===== config.mk =====
export PLATFORM = asap7
export DESIGN_NAME = nocif_burst_gen_flat
export DESIGN_NICKNAME = d
export VERILOG_FILES = /design/src/rtl/nocif_burst_gen_if.sv /design/src/rtl/nocif_burst_gen.sv /design/src/flat_wrapper.sv
export SDC_FILE = /design/constraint.sdc
export NUM_CORES = 1
export LEC_CHECK = 0
export ABC_CLOCK_PERIOD_IN_PS = 200
export BUFFER_PORTS_ARGS = -buffer_cell BUFx2_ASAP7_75t_R
export CORE_ASPECT_RATIO = 1.75
export CORE_UTILIZATION = 45
export CORNER = BC
export CTS_CLUSTER_SIZE = 25
export DETAILED_ROUTE_END_ITERATION = 8
export PLACE_DENSITY_LB_ADDON = 0.2
export SLEW_MARGIN = 20
export SYNTH_ARGS = -nofsm -noshare
export SYNTH_HDL_FRONTEND = slang
export SYNTH_SLANG_ARGS = --single-unit
export TNS_END_PERCENT = 50

===== constraint.sdc =====
# times in ps, capacitances in fF
create_clock -name clk_i -period 200 [get_ports clk_i]
set_input_delay 40 -clock clk_i [delete_from_list [all_inputs] [get_ports clk_i]]
set_output_delay 40 -clock clk_i [all_outputs]
set_load 10 [all_outputs]

===== src/rtl/nocif_burst_gen_if.sv =====
// nocif_burst_gen_if
//   Flit port between a module-side flit source and the NoC interface slave
//   ("from module" side). One flit is transferred on each clock where
//   wrreq=1 and stall=0.
// Signals
//   wrreq      flit valid (source -> NoC)
//   stall      NoC interface back-pressure (NoC -> source)
//   burst      1 on every flit except the last one of a burst
//   arq, bsel, mode, addr                     header fields, held per burst
//   src_modid, src_chipid, trg_modid, trg_chipid  routing IDs, held per burst
//   data0, data1                               flit payload
// Modports: master = flit source, slave = NoC interface.
interface nocif_burst_gen_if #(
  parameter int NOC_DATA_SIZE   = 32,
  parameter int NOC_ADDR_SIZE   = 32,
  parameter int NOC_MODE_SIZE   = 4,
  parameter int NOC_BSEL_SIZE   = 4,
  parameter int NOC_MODID_SIZE  = 12,
  parameter int NOC_CHIPID_SIZE = 6
);
  logic                       wrreq;
  logic                       stall;
  logic                       burst;
  logic                       arq;
  logic [NOC_BSEL_SIZE-1:0]   bsel;
  logic [NOC_MODE_SIZE-1:0]   mode;
  logic [NOC_ADDR_SIZE-1:0]   addr;
  logic [NOC_MODID_SIZE-1:0]  src_modid;
  logic [NOC_CHIPID_SIZE-1:0] src_chipid;
  logic [NOC_MODID_SIZE-1:0]  trg_modid;
  logic [NOC_CHIPID_SIZE-1:0] trg_chipid;
  logic [NOC_DATA_SIZE-1:0]   data0;
  logic [NOC_DATA_SIZE-1:0]   data1;

  modport master (
    output wrreq, burst, arq, bsel, mode, addr,
           src_modid, src_chipid, trg_modid, trg_chipid, data0, data1,
    input  stall
  );

  modport slave (
    input  wrreq, burst, arq, bsel, mode, addr,
           src_modid, src_chipid, trg_modid, trg_chipid, data0, data1,
    output stall
  );
endinterface


===== src/rtl/nocif_burst_gen.sv =====
// nocif_burst_gen
//   Turns one write command (target, mode, addr, flit count) plus a stream of
//   per-flit data words into a framed NoC burst on the flit port.
//   One-deep flit register: a new flit is loaded in the same cycle the
//   current one is taken, so an unstalled burst runs at one flit per cycle.
// Ports
//   clk_i, reset_q_i        clock, synchronous active-low reset
//   own_modid_i/chipid_i    own IDs (static), latched as source IDs per burst
//   cmd_*                   command handshake and fields; cmd_flits_i==0 is illegal
//   dat_valid_i/ready_o/dat_i  per-flit data {data1,data0}; first flit drops data1
//   busy_o                  command in progress
//   cmd_err_o               one-cycle pulse on an illegal (or timed-out) command
//   mod                     flit port (master side of nocif_burst_gen_if)
// Configuration
//   NOCIF_BURST_TIMEOUT_EN  when defined, TIMEOUT cycles without data mid-burst
//                           pad the rest of the burst with zero flits and pulse
//                           cmd_err_o once.
module nocif_burst_gen #(
  parameter int NOC_DATA_SIZE   = 32,
  parameter int NOC_ADDR_SIZE   = 32,
  parameter int NOC_MODE_SIZE   = 4,
  parameter int NOC_BSEL_SIZE   = 4,
  parameter int NOC_MODID_SIZE  = 12,
  parameter int NOC_CHIPID_SIZE = 6,
  parameter int LEN_W           = 8
`ifdef NOCIF_BURST_TIMEOUT_EN
  , parameter int TIMEOUT       = 255
`endif
) (
  input  logic                         clk_i,
  input  logic                         reset_q_i,
  input  logic [NOC_MODID_SIZE-1:0]    own_modid_i,
  input  logic [NOC_CHIPID_SIZE-1:0]   own_chipid_i,
  input  logic                         cmd_valid_i,
  output logic                         cmd_ready_o,
  input  logic [NOC_MODID_SIZE-1:0]    cmd_trg_modid_i,
  input  logic [NOC_CHIPID_SIZE-1:0]   cmd_trg_chipid_i,
  input  logic [NOC_MODE_SIZE-1:0]     cmd_mode_i,
  input  logic [NOC_ADDR_SIZE-1:0]     cmd_addr_i,
  input  logic [NOC_BSEL_SIZE-1:0]     cmd_bsel_i,
  input  logic                         cmd_arq_i,
  input  logic [LEN_W-1:0]             cmd_flits_i,
  input  logic                         dat_valid_i,
  output logic                         dat_ready_o,
  input  logic [2*NOC_DATA_SIZE-1:0]   dat_i,
  output logic                         busy_o,
  output logic                         cmd_err_o,
  nocif_burst_gen_if.master            mod
);

  typedef enum logic [1:0] {ST_IDLE, ST_BUSY, ST_LAST} state_e;

  typedef struct packed {
    logic                       arq;
    logic [NOC_BSEL_SIZE-1:0]   bsel;
    logic [NOC_MODE_SIZE-1:0]   mode;
    logic [NOC_ADDR_SIZE-1:0]   addr;
    logic [NOC_MODID_SIZE-1:0]  src_modid;
    logic [NOC_CHIPID_SIZE-1:0] src_chipid;
    logic [NOC_MODID_SIZE-1:0]  trg_modid;
    logic [NOC_CHIPID_SIZE-1:0] trg_chipid;
  } hdr_t;

  state_e                     state_d, state_q;
  logic [LEN_W-1:0]           cnt_d, cnt_q;      // flits still to be loaded
  logic                       first_d, first_q;  // next load is the first flit
  hdr_t                       hdr_d, hdr_q;
  logic                       wrreq_d, wrreq_q;
  logic                       burst_d, burst_q;
  logic [NOC_DATA_SIZE-1:0]   data0_d, data0_q;
  logic [NOC_DATA_SIZE-1:0]   data1_d, data1_q;
  logic                       err_d, err_q;

  logic                       slot_free, take, load, dat_rdy;
  logic [2*NOC_DATA_SIZE-1:0] ld_data;

`ifdef NOCIF_BURST_TIMEOUT_EN
  localparam int TO_W = $clog2(TIMEOUT + 1);
  logic [TO_W-1:0] to_cnt_d, to_cnt_q;
  logic            pad_d, pad_q;            // padding remaining flits with zeros
`endif

  always_comb begin
    state_d = state_q;
    cnt_d   = cnt_q;
    first_d = first_q;
    hdr_d   = hdr_q;
    wrreq_d = wrreq_q;
    burst_d = burst_q;
    data0_d = data0_q;
    data1_d = data1_q;
    err_d   = 1'b0;

    take = wrreq_q && !mod.stall;
    // FR can accept a new flit when empty or emptying this cycle
    slot_free = (state_q == ST_BUSY) && (cnt_q != '0) && (!wrreq_q || !mod.stall);
`ifdef NOCIF_BURST_TIMEOUT_EN
    to_cnt_d = to_cnt_q;
    pad_d    = pad_q;
    dat_rdy  = slot_free && !pad_q;
    load     = slot_free && (dat_valid_i || pad_q);
    ld_data  = pad_q ? '0 : dat_i;
`else
    dat_rdy  = slot_free;
    load     = slot_free && dat_valid_i;
    ld_data  = dat_i;
`endif

    unique case (state_q)
      ST_IDLE: begin
        if (cmd_valid_i) begin
          if (cmd_flits_i == '0) begin
            err_d = 1'b1;
          end else begin
            hdr_d   = '{arq: cmd_arq_i, bsel: cmd_bsel_i, mode: cmd_mode_i,
                        addr: cmd_addr_i, src_modid: own_modid_i,
                        src_chipid: own_chipid_i, trg_modid: cmd_trg_modid_i,
                        trg_chipid: cmd_trg_chipid_i};
            cnt_d   = cmd_flits_i;
            first_d = 1'b1;
            state_d = ST_BUSY;
          end
        end
      end
      ST_BUSY: begin
        if (take) wrreq_d = 1'b0;
        // load overrides take: FR refilled in the same cycle, no bubble
        if (load) begin
          wrreq_d = 1'b1;
          burst_d = (cnt_q != LEN_W'(1));
          data0_d = ld_data[NOC_DATA_SIZE-1:0];
          data1_d = first_q ? '0 : ld_data[2*NOC_DATA_SIZE-1:NOC_DATA_SIZE];
          first_d = 1'b0;
          cnt_d   = cnt_q - LEN_W'(1);
          if (cnt_q == LEN_W'(1)) state_d = ST_LAST;
        end
      end
      ST_LAST: begin
        if (take) begin
          wrreq_d = 1'b0;
          state_d = ST_IDLE;
        end
      end
      default: state_d = ST_IDLE;
    endcase

`ifdef NOCIF_BURST_TIMEOUT_EN
    // Counts starved cycles (stalled ones included) while flits remain
    if (state_q == ST_IDLE) begin
      to_cnt_d = '0;
      pad_d    = 1'b0;
    end else if (load) begin
      to_cnt_d = '0;
    end else if (state_q == ST_BUSY && cnt_q != '0 && !pad_q) begin
      if (to_cnt_q == TO_W'(TIMEOUT - 1)) begin
        to_cnt_d = '0;
        pad_d    = 1'b1;
        err_d    = 1'b1;
      end else begin
        to_cnt_d = to_cnt_q + TO_W'(1);
      end
    end
`endif
  end

  always_ff @(posedge clk_i) begin
    if (!reset_q_i) begin
      state_q  <= ST_IDLE;
      cnt_q    <= '0;
      first_q  <= 1'b0;
      hdr_q    <= '0;
      wrreq_q  <= 1'b0;
      burst_q  <= 1'b0;
      data0_q  <= '0;
      data1_q  <= '0;
      err_q    <= 1'b0;
`ifdef NOCIF_BURST_TIMEOUT_EN
      to_cnt_q <= '0;
      pad_q    <= 1'b0;
`endif
    end else begin
      state_q  <= state_d;
      cnt_q    <= cnt_d;
      first_q  <= first_d;
      hdr_q    <= hdr_d;
      wrreq_q  <= wrreq_d;
      burst_q  <= burst_d;
      data0_q  <= data0_d;
      data1_q  <= data1_d;
      err_q    <= err_d;
`ifdef NOCIF_BURST_TIMEOUT_EN
      to_cnt_q <= to_cnt_d;
      pad_q    <= pad_d;
`endif
    end
  end

  assign cmd_ready_o    = (state_q == ST_IDLE);
  assign busy_o         = (state_q != ST_IDLE);
  assign dat_ready_o    = dat_rdy;
  assign cmd_err_o      = err_q;

  assign mod.wrreq      = wrreq_q;
  assign mod.burst      = burst_q;
  assign mod.data0      = data0_q;
  assign mod.data1      = data1_q;
  assign mod.arq        = hdr_q.arq;
  assign mod.bsel       = hdr_q.bsel;
  assign mod.mode       = hdr_q.mode;
  assign mod.addr       = hdr_q.addr;
  assign mod.src_modid  = hdr_q.src_modid;
  assign mod.src_chipid = hdr_q.src_chipid;
  assign mod.trg_modid  = hdr_q.trg_modid;
  assign mod.trg_chipid = hdr_q.trg_chipid;

endmodule

===== src/flat_wrapper.sv =====
// flat-port wrapper written by rule: the top's interface ports become plain ports
module nocif_burst_gen_flat 
#(
  parameter int NOC_DATA_SIZE   = 32,
  parameter int NOC_ADDR_SIZE   = 32,
  parameter int NOC_MODE_SIZE   = 4,
  parameter int NOC_BSEL_SIZE   = 4,
  parameter int NOC_MODID_SIZE  = 12,
  parameter int NOC_CHIPID_SIZE = 6,
  parameter int LEN_W           = 8

)
  (clk_i, reset_q_i, own_modid_i, own_chipid_i, cmd_valid_i, cmd_ready_o, cmd_trg_modid_i, cmd_trg_chipid_i, cmd_mode_i, cmd_addr_i, cmd_bsel_i, cmd_arq_i, cmd_flits_i, dat_valid_i, dat_ready_o, dat_i, busy_o, cmd_err_o, mod_wrreq, mod_burst, mod_arq, mod_bsel, mod_mode, mod_addr, mod_src_modid, mod_src_chipid, mod_trg_modid, mod_trg_chipid, mod_data0, mod_data1, mod_stall);
  nocif_burst_gen_if #(.NOC_DATA_SIZE(NOC_DATA_SIZE), .NOC_ADDR_SIZE(NOC_ADDR_SIZE), .NOC_MODE_SIZE(NOC_MODE_SIZE), .NOC_BSEL_SIZE(NOC_BSEL_SIZE), .NOC_MODID_SIZE(NOC_MODID_SIZE), .NOC_CHIPID_SIZE(NOC_CHIPID_SIZE)) mod_i ();
  input  logic clk_i;
  input  logic reset_q_i;
  input  logic [NOC_MODID_SIZE-1:0] own_modid_i;
  input  logic [NOC_CHIPID_SIZE-1:0] own_chipid_i;
  input  logic cmd_valid_i;
  output logic cmd_ready_o;
  input  logic [NOC_MODID_SIZE-1:0] cmd_trg_modid_i;
  input  logic [NOC_CHIPID_SIZE-1:0] cmd_trg_chipid_i;
  input  logic [NOC_MODE_SIZE-1:0] cmd_mode_i;
  input  logic [NOC_ADDR_SIZE-1:0] cmd_addr_i;
  input  logic [NOC_BSEL_SIZE-1:0] cmd_bsel_i;
  input  logic cmd_arq_i;
  input  logic [LEN_W-1:0] cmd_flits_i;
  input  logic dat_valid_i;
  output logic dat_ready_o;
  input  logic [2*NOC_DATA_SIZE-1:0] dat_i;
  output logic busy_o;
  output logic cmd_err_o;
  output wire logic [$bits(mod_i.wrreq)-1:0] mod_wrreq;
  output wire logic [$bits(mod_i.burst)-1:0] mod_burst;
  output wire logic [$bits(mod_i.arq)-1:0] mod_arq;
  output wire logic [$bits(mod_i.bsel)-1:0] mod_bsel;
  output wire logic [$bits(mod_i.mode)-1:0] mod_mode;
  output wire logic [$bits(mod_i.addr)-1:0] mod_addr;
  output wire logic [$bits(mod_i.src_modid)-1:0] mod_src_modid;
  output wire logic [$bits(mod_i.src_chipid)-1:0] mod_src_chipid;
  output wire logic [$bits(mod_i.trg_modid)-1:0] mod_trg_modid;
  output wire logic [$bits(mod_i.trg_chipid)-1:0] mod_trg_chipid;
  output wire logic [$bits(mod_i.data0)-1:0] mod_data0;
  output wire logic [$bits(mod_i.data1)-1:0] mod_data1;
  input wire logic [$bits(mod_i.stall)-1:0] mod_stall;
  assign mod_wrreq = mod_i.wrreq;
  assign mod_burst = mod_i.burst;
  assign mod_arq = mod_i.arq;
  assign mod_bsel = mod_i.bsel;
  assign mod_mode = mod_i.mode;
  assign mod_addr = mod_i.addr;
  assign mod_src_modid = mod_i.src_modid;
  assign mod_src_chipid = mod_i.src_chipid;
  assign mod_trg_modid = mod_i.trg_modid;
  assign mod_trg_chipid = mod_i.trg_chipid;
  assign mod_data0 = mod_i.data0;
  assign mod_data1 = mod_i.data1;
  assign mod_i.stall = mod_stall;
  nocif_burst_gen #(.NOC_DATA_SIZE(NOC_DATA_SIZE), .NOC_ADDR_SIZE(NOC_ADDR_SIZE), .NOC_MODE_SIZE(NOC_MODE_SIZE), .NOC_BSEL_SIZE(NOC_BSEL_SIZE), .NOC_MODID_SIZE(NOC_MODID_SIZE), .NOC_CHIPID_SIZE(NOC_CHIPID_SIZE), .LEN_W(LEN_W)) u_core (.clk_i(clk_i), .reset_q_i(reset_q_i), .own_modid_i(own_modid_i), .own_chipid_i(own_chipid_i), .cmd_valid_i(cmd_valid_i), .cmd_ready_o(cmd_ready_o), .cmd_trg_modid_i(cmd_trg_modid_i), .cmd_trg_chipid_i(cmd_trg_chipid_i), .cmd_mode_i(cmd_mode_i), .cmd_addr_i(cmd_addr_i), .cmd_bsel_i(cmd_bsel_i), .cmd_arq_i(cmd_arq_i), .cmd_flits_i(cmd_flits_i), .dat_valid_i(dat_valid_i), .dat_ready_o(dat_ready_o), .dat_i(dat_i), .busy_o(busy_o), .cmd_err_o(cmd_err_o), .mod(mod_i));
endmodule

==> results.yml <==
status:
  outcome: "finished, violations left"
  violations: "setup timing"
critical_path:
  cp.required_ps: 160
  path_delay_family: "flip-flops"
  setup.worst_path.class: "reg -> out"
  cp_num_buf_inv: 2
  crit_path_end_kind: "primary output"
  slowest_delay_ps: 51
  worst_ep_arrival_time_ps: 178
  critPathMaxFanout: 3
  r2r-start: "u_core.state_q[0]"
  critPathLaunchType: "flop"
  reg2reg_slack_ps: 4
  cp_slowest_cell: "DFFHQNx2"
  reg2reg_to: "u_core.mod.data1[22]"
  path_cells: "INVx6, OA211x2, AND2x4, BUFx12f"
  reg2regPathDepth: 7
sta:
  worstMarginPinSlew_ps: 77.7
  hold_viol: 0
  tns_ps: -45.6
  rsz0062_at_grt: "yes"
  finalClockSkew_ps: 2.87
  worst_slew_margin_rel_pct: 75.7
  fmax_ghz: 4.59
  setup_slack_ps: -17.8
  fin_crit_sh_pct: 109
  min_period_ps: 218
  final-max-slew-violation-count: 0
  finalSetupViolCount: 3
route:
  drcViolationCount: 0
  wirelength_mm: 2.55
  vias: 8348
  wl_m3_mm: 1.28
  drt_iter0_markers: 141
  wl_m2_microns: 847
  wl_per_cell_microns: 1.90
  via_per_inst: 6.23
  ant_nets: 0
  firstDrtPassIters: 4
  route.m4.wl_microns: 243
yosys:
  synth_commonest_cells: "DFFHQNx1, INVx1, OA211x2"
  synth_area_leaders: "DFFHQNx1, OA211x2, AO21x1"
  syn_inst: 767
  yosysSeqAreaShare_pct: 46.4
  synth_top_area_cell: "DFFHQNx1"
  ys_seq_elements: 155
  synthFlopType: "DFFHQNx1"
  ys_async_sr_fraction_pct: 0
  synth_nets: 921
  syn_area_sq_um: 97.4
  synth_cell_types: 31
  synth_warnings: 1
  synth_top_area_share_pct: 46.4
  yosysMostFrequentCell: "DFFHQNx1"
  syn_area_per_cell_sq_um: 0.127
global_routing:
  grt_pass1_vias: 8106
  grt_util_all_layers_pct: 10.9
  grt_max_degree: 42
  grt_pass1_wl_mm: 3.97
  overflow: 0
placement:
  gp_congestion: 0.566
  dp_hpwl_mm: 1.91
  portBuffers: 300
  dp.cells: 1199
layout:
  antennaDiodeCount: 0
  stdcell_count: 1340
  final_util_pct: 65.2
  num-nets-final: 1340
  fillerInstances: 1079
  area_growth_pct: 42.1
  drive_gt1_share_pct: 61.0
clocking:
  numCtsBuffers: 17
  cts_sinks: 155
  root_buffer: "BUFx4"
  htree_levels: 4
  clk_latency_ps: 62
  clk_pin_slew_worst_paths_ps: 11
  clk_path_buf_depth: 2
  cts_tree: "done"
floorplan:
  row_count: 71
  die_w_microns: 13.1
  pin_count: 301
  start_util_pct: 45.9
  die-area_sq_um: 282
  core_sq_um: 212
  die_h_microns: 21.5
power:
  power.leakage_nw: 90.9
  power.total_mw: 3.61
  peakVddDrop_v: 0.0156
  p_per_area_nw_per_um2: 26100
flow_run:
  maxCapViolations: 0
hold_path:
  hp-class: "in -> reg"
  hold_end: "u_core.mod.data1[13]"
  worstHoldStart: "dat_i[45]"
  hold_path_depth: 3
==> worst max-delay path by stage <==
stage	from	to	slack, ps	cells past startpoint
floorplan	u_core.cnt_q[0]	u_core.mod.data1[10]	7	7
CTS	u_core.state_q[0]	dat_ready_o	-23	4
global placement	cmd_flits_i[3]	u_core.mod.addr[21]	2	7
global route	u_core.state_q[0]	dat_ready_o	-26	4
detailed placement	cmd_flits_i[3]	u_core.mod.trg_chipid[0]	0.1	7
finish	u_core.state_q[0]	dat_ready_o	-18	4
==> per-stage QoR <==
step / worst slack (ps) / instance area [sq um] / hold slack, ps
detailed placement: 0.109 / 124 / 51.2
floorplan: 7.29 / 97.4 / 50.7
global route: -26.1 / 138 / 0.0840
global placement: 1.68 / 124 / 51.2
CTS: -22.5 / 138 / 0.0291
finish: -17.8 / 138 / 3.65
==> placed cells by master (no fill, tap or decap), drive strengths merged <==
cell	n
BUF	494
DFFHQN	155
INV	155
OA211	114
AO21	90
AND3	40
OA21	38
AND2	36
OR2	34
NAND2	11
NOR2	6
AO32	4
OR4	3
AO221	3
AOI21	3
AND4	3
AND5	2
NAND3	2
OR3	1
AO31	1
XOR2	1
AOI211	1
XNOR2	1
==> where the power goes <==
part | leakage (nW) | internal [mW] | switching, mW
logic | 60.2 | 0.432 | 0.600
clock network | 5.52 | 0.801 | 0.445
registers | 25.2 | 1.31 | 0.0301
==> tightest hold or removal path, stage by stage <==
cell	delay [ps]
BUFx2	10
AND3x1	10
OA21x2	16
==> what timing repair did <==
item | in CTS | in global routing
hold buffers | 104 | 4
endpoints found under the hold margin | 104 | 4
resized for setup | 12 | 2
setup buffers | 2 | 0
endpoints found under the setup margin | 3 | 4
pin swaps | 5 | 1
==> logic make-up after synthesis <==
group / synth area share, %
XOR/XNOR: 0.329
AND/OR/NAND/NOR: 13.1
flip-flops: 46.4
buffers and inverters: 12.7
AO/OA/AOI/OAI: 27.4
==> cell type report <==
cell class                      count  area [sq um]  share of cell area (%)
Sequential cell                   155          45.2                    32.7
Multi-Input combinational cell    394          40.0                    28.9
Timing Repair Buffer              464          36.3                    26.2
Inverter                          154          6.82                    4.93
Clock buffer                       30          5.82                    4.21
Tap cell                          142          4.14                    2.99
Clock inverter                      1        0.0729                  0.0527
==> metal layers <==
| metal | share of wire (%) | vias to the layer above | global-route usage (%) |
|---|---|---|---|
| M1 | - | 3375 | - |
| M2 | 33 | 4218 | 20.2 |
| M3 | 50 | 567 | 22.9 |
| M4 | 9.5 | 188 | 4.73 |
| M5 | 7.1 | 0 | 5.23 |
| M6 | 0 | 0 | 0 |
| M7 | 0 | - | 0 |
==> state kept, by name (all words and copies together), names as in the netlist, 6 cells and up <==
signal	count
u_core.cnt_q	8
u_core.mod.addr	32
u_core.mod.data0	32
u_core.mod.data1	32
u_core.mod.src_chipid	6
u_core.mod.src_modid	12
u_core.mod.trg_chipid	6
u_core.mod.trg_modid	12
(Power assumes the default switching activity.)
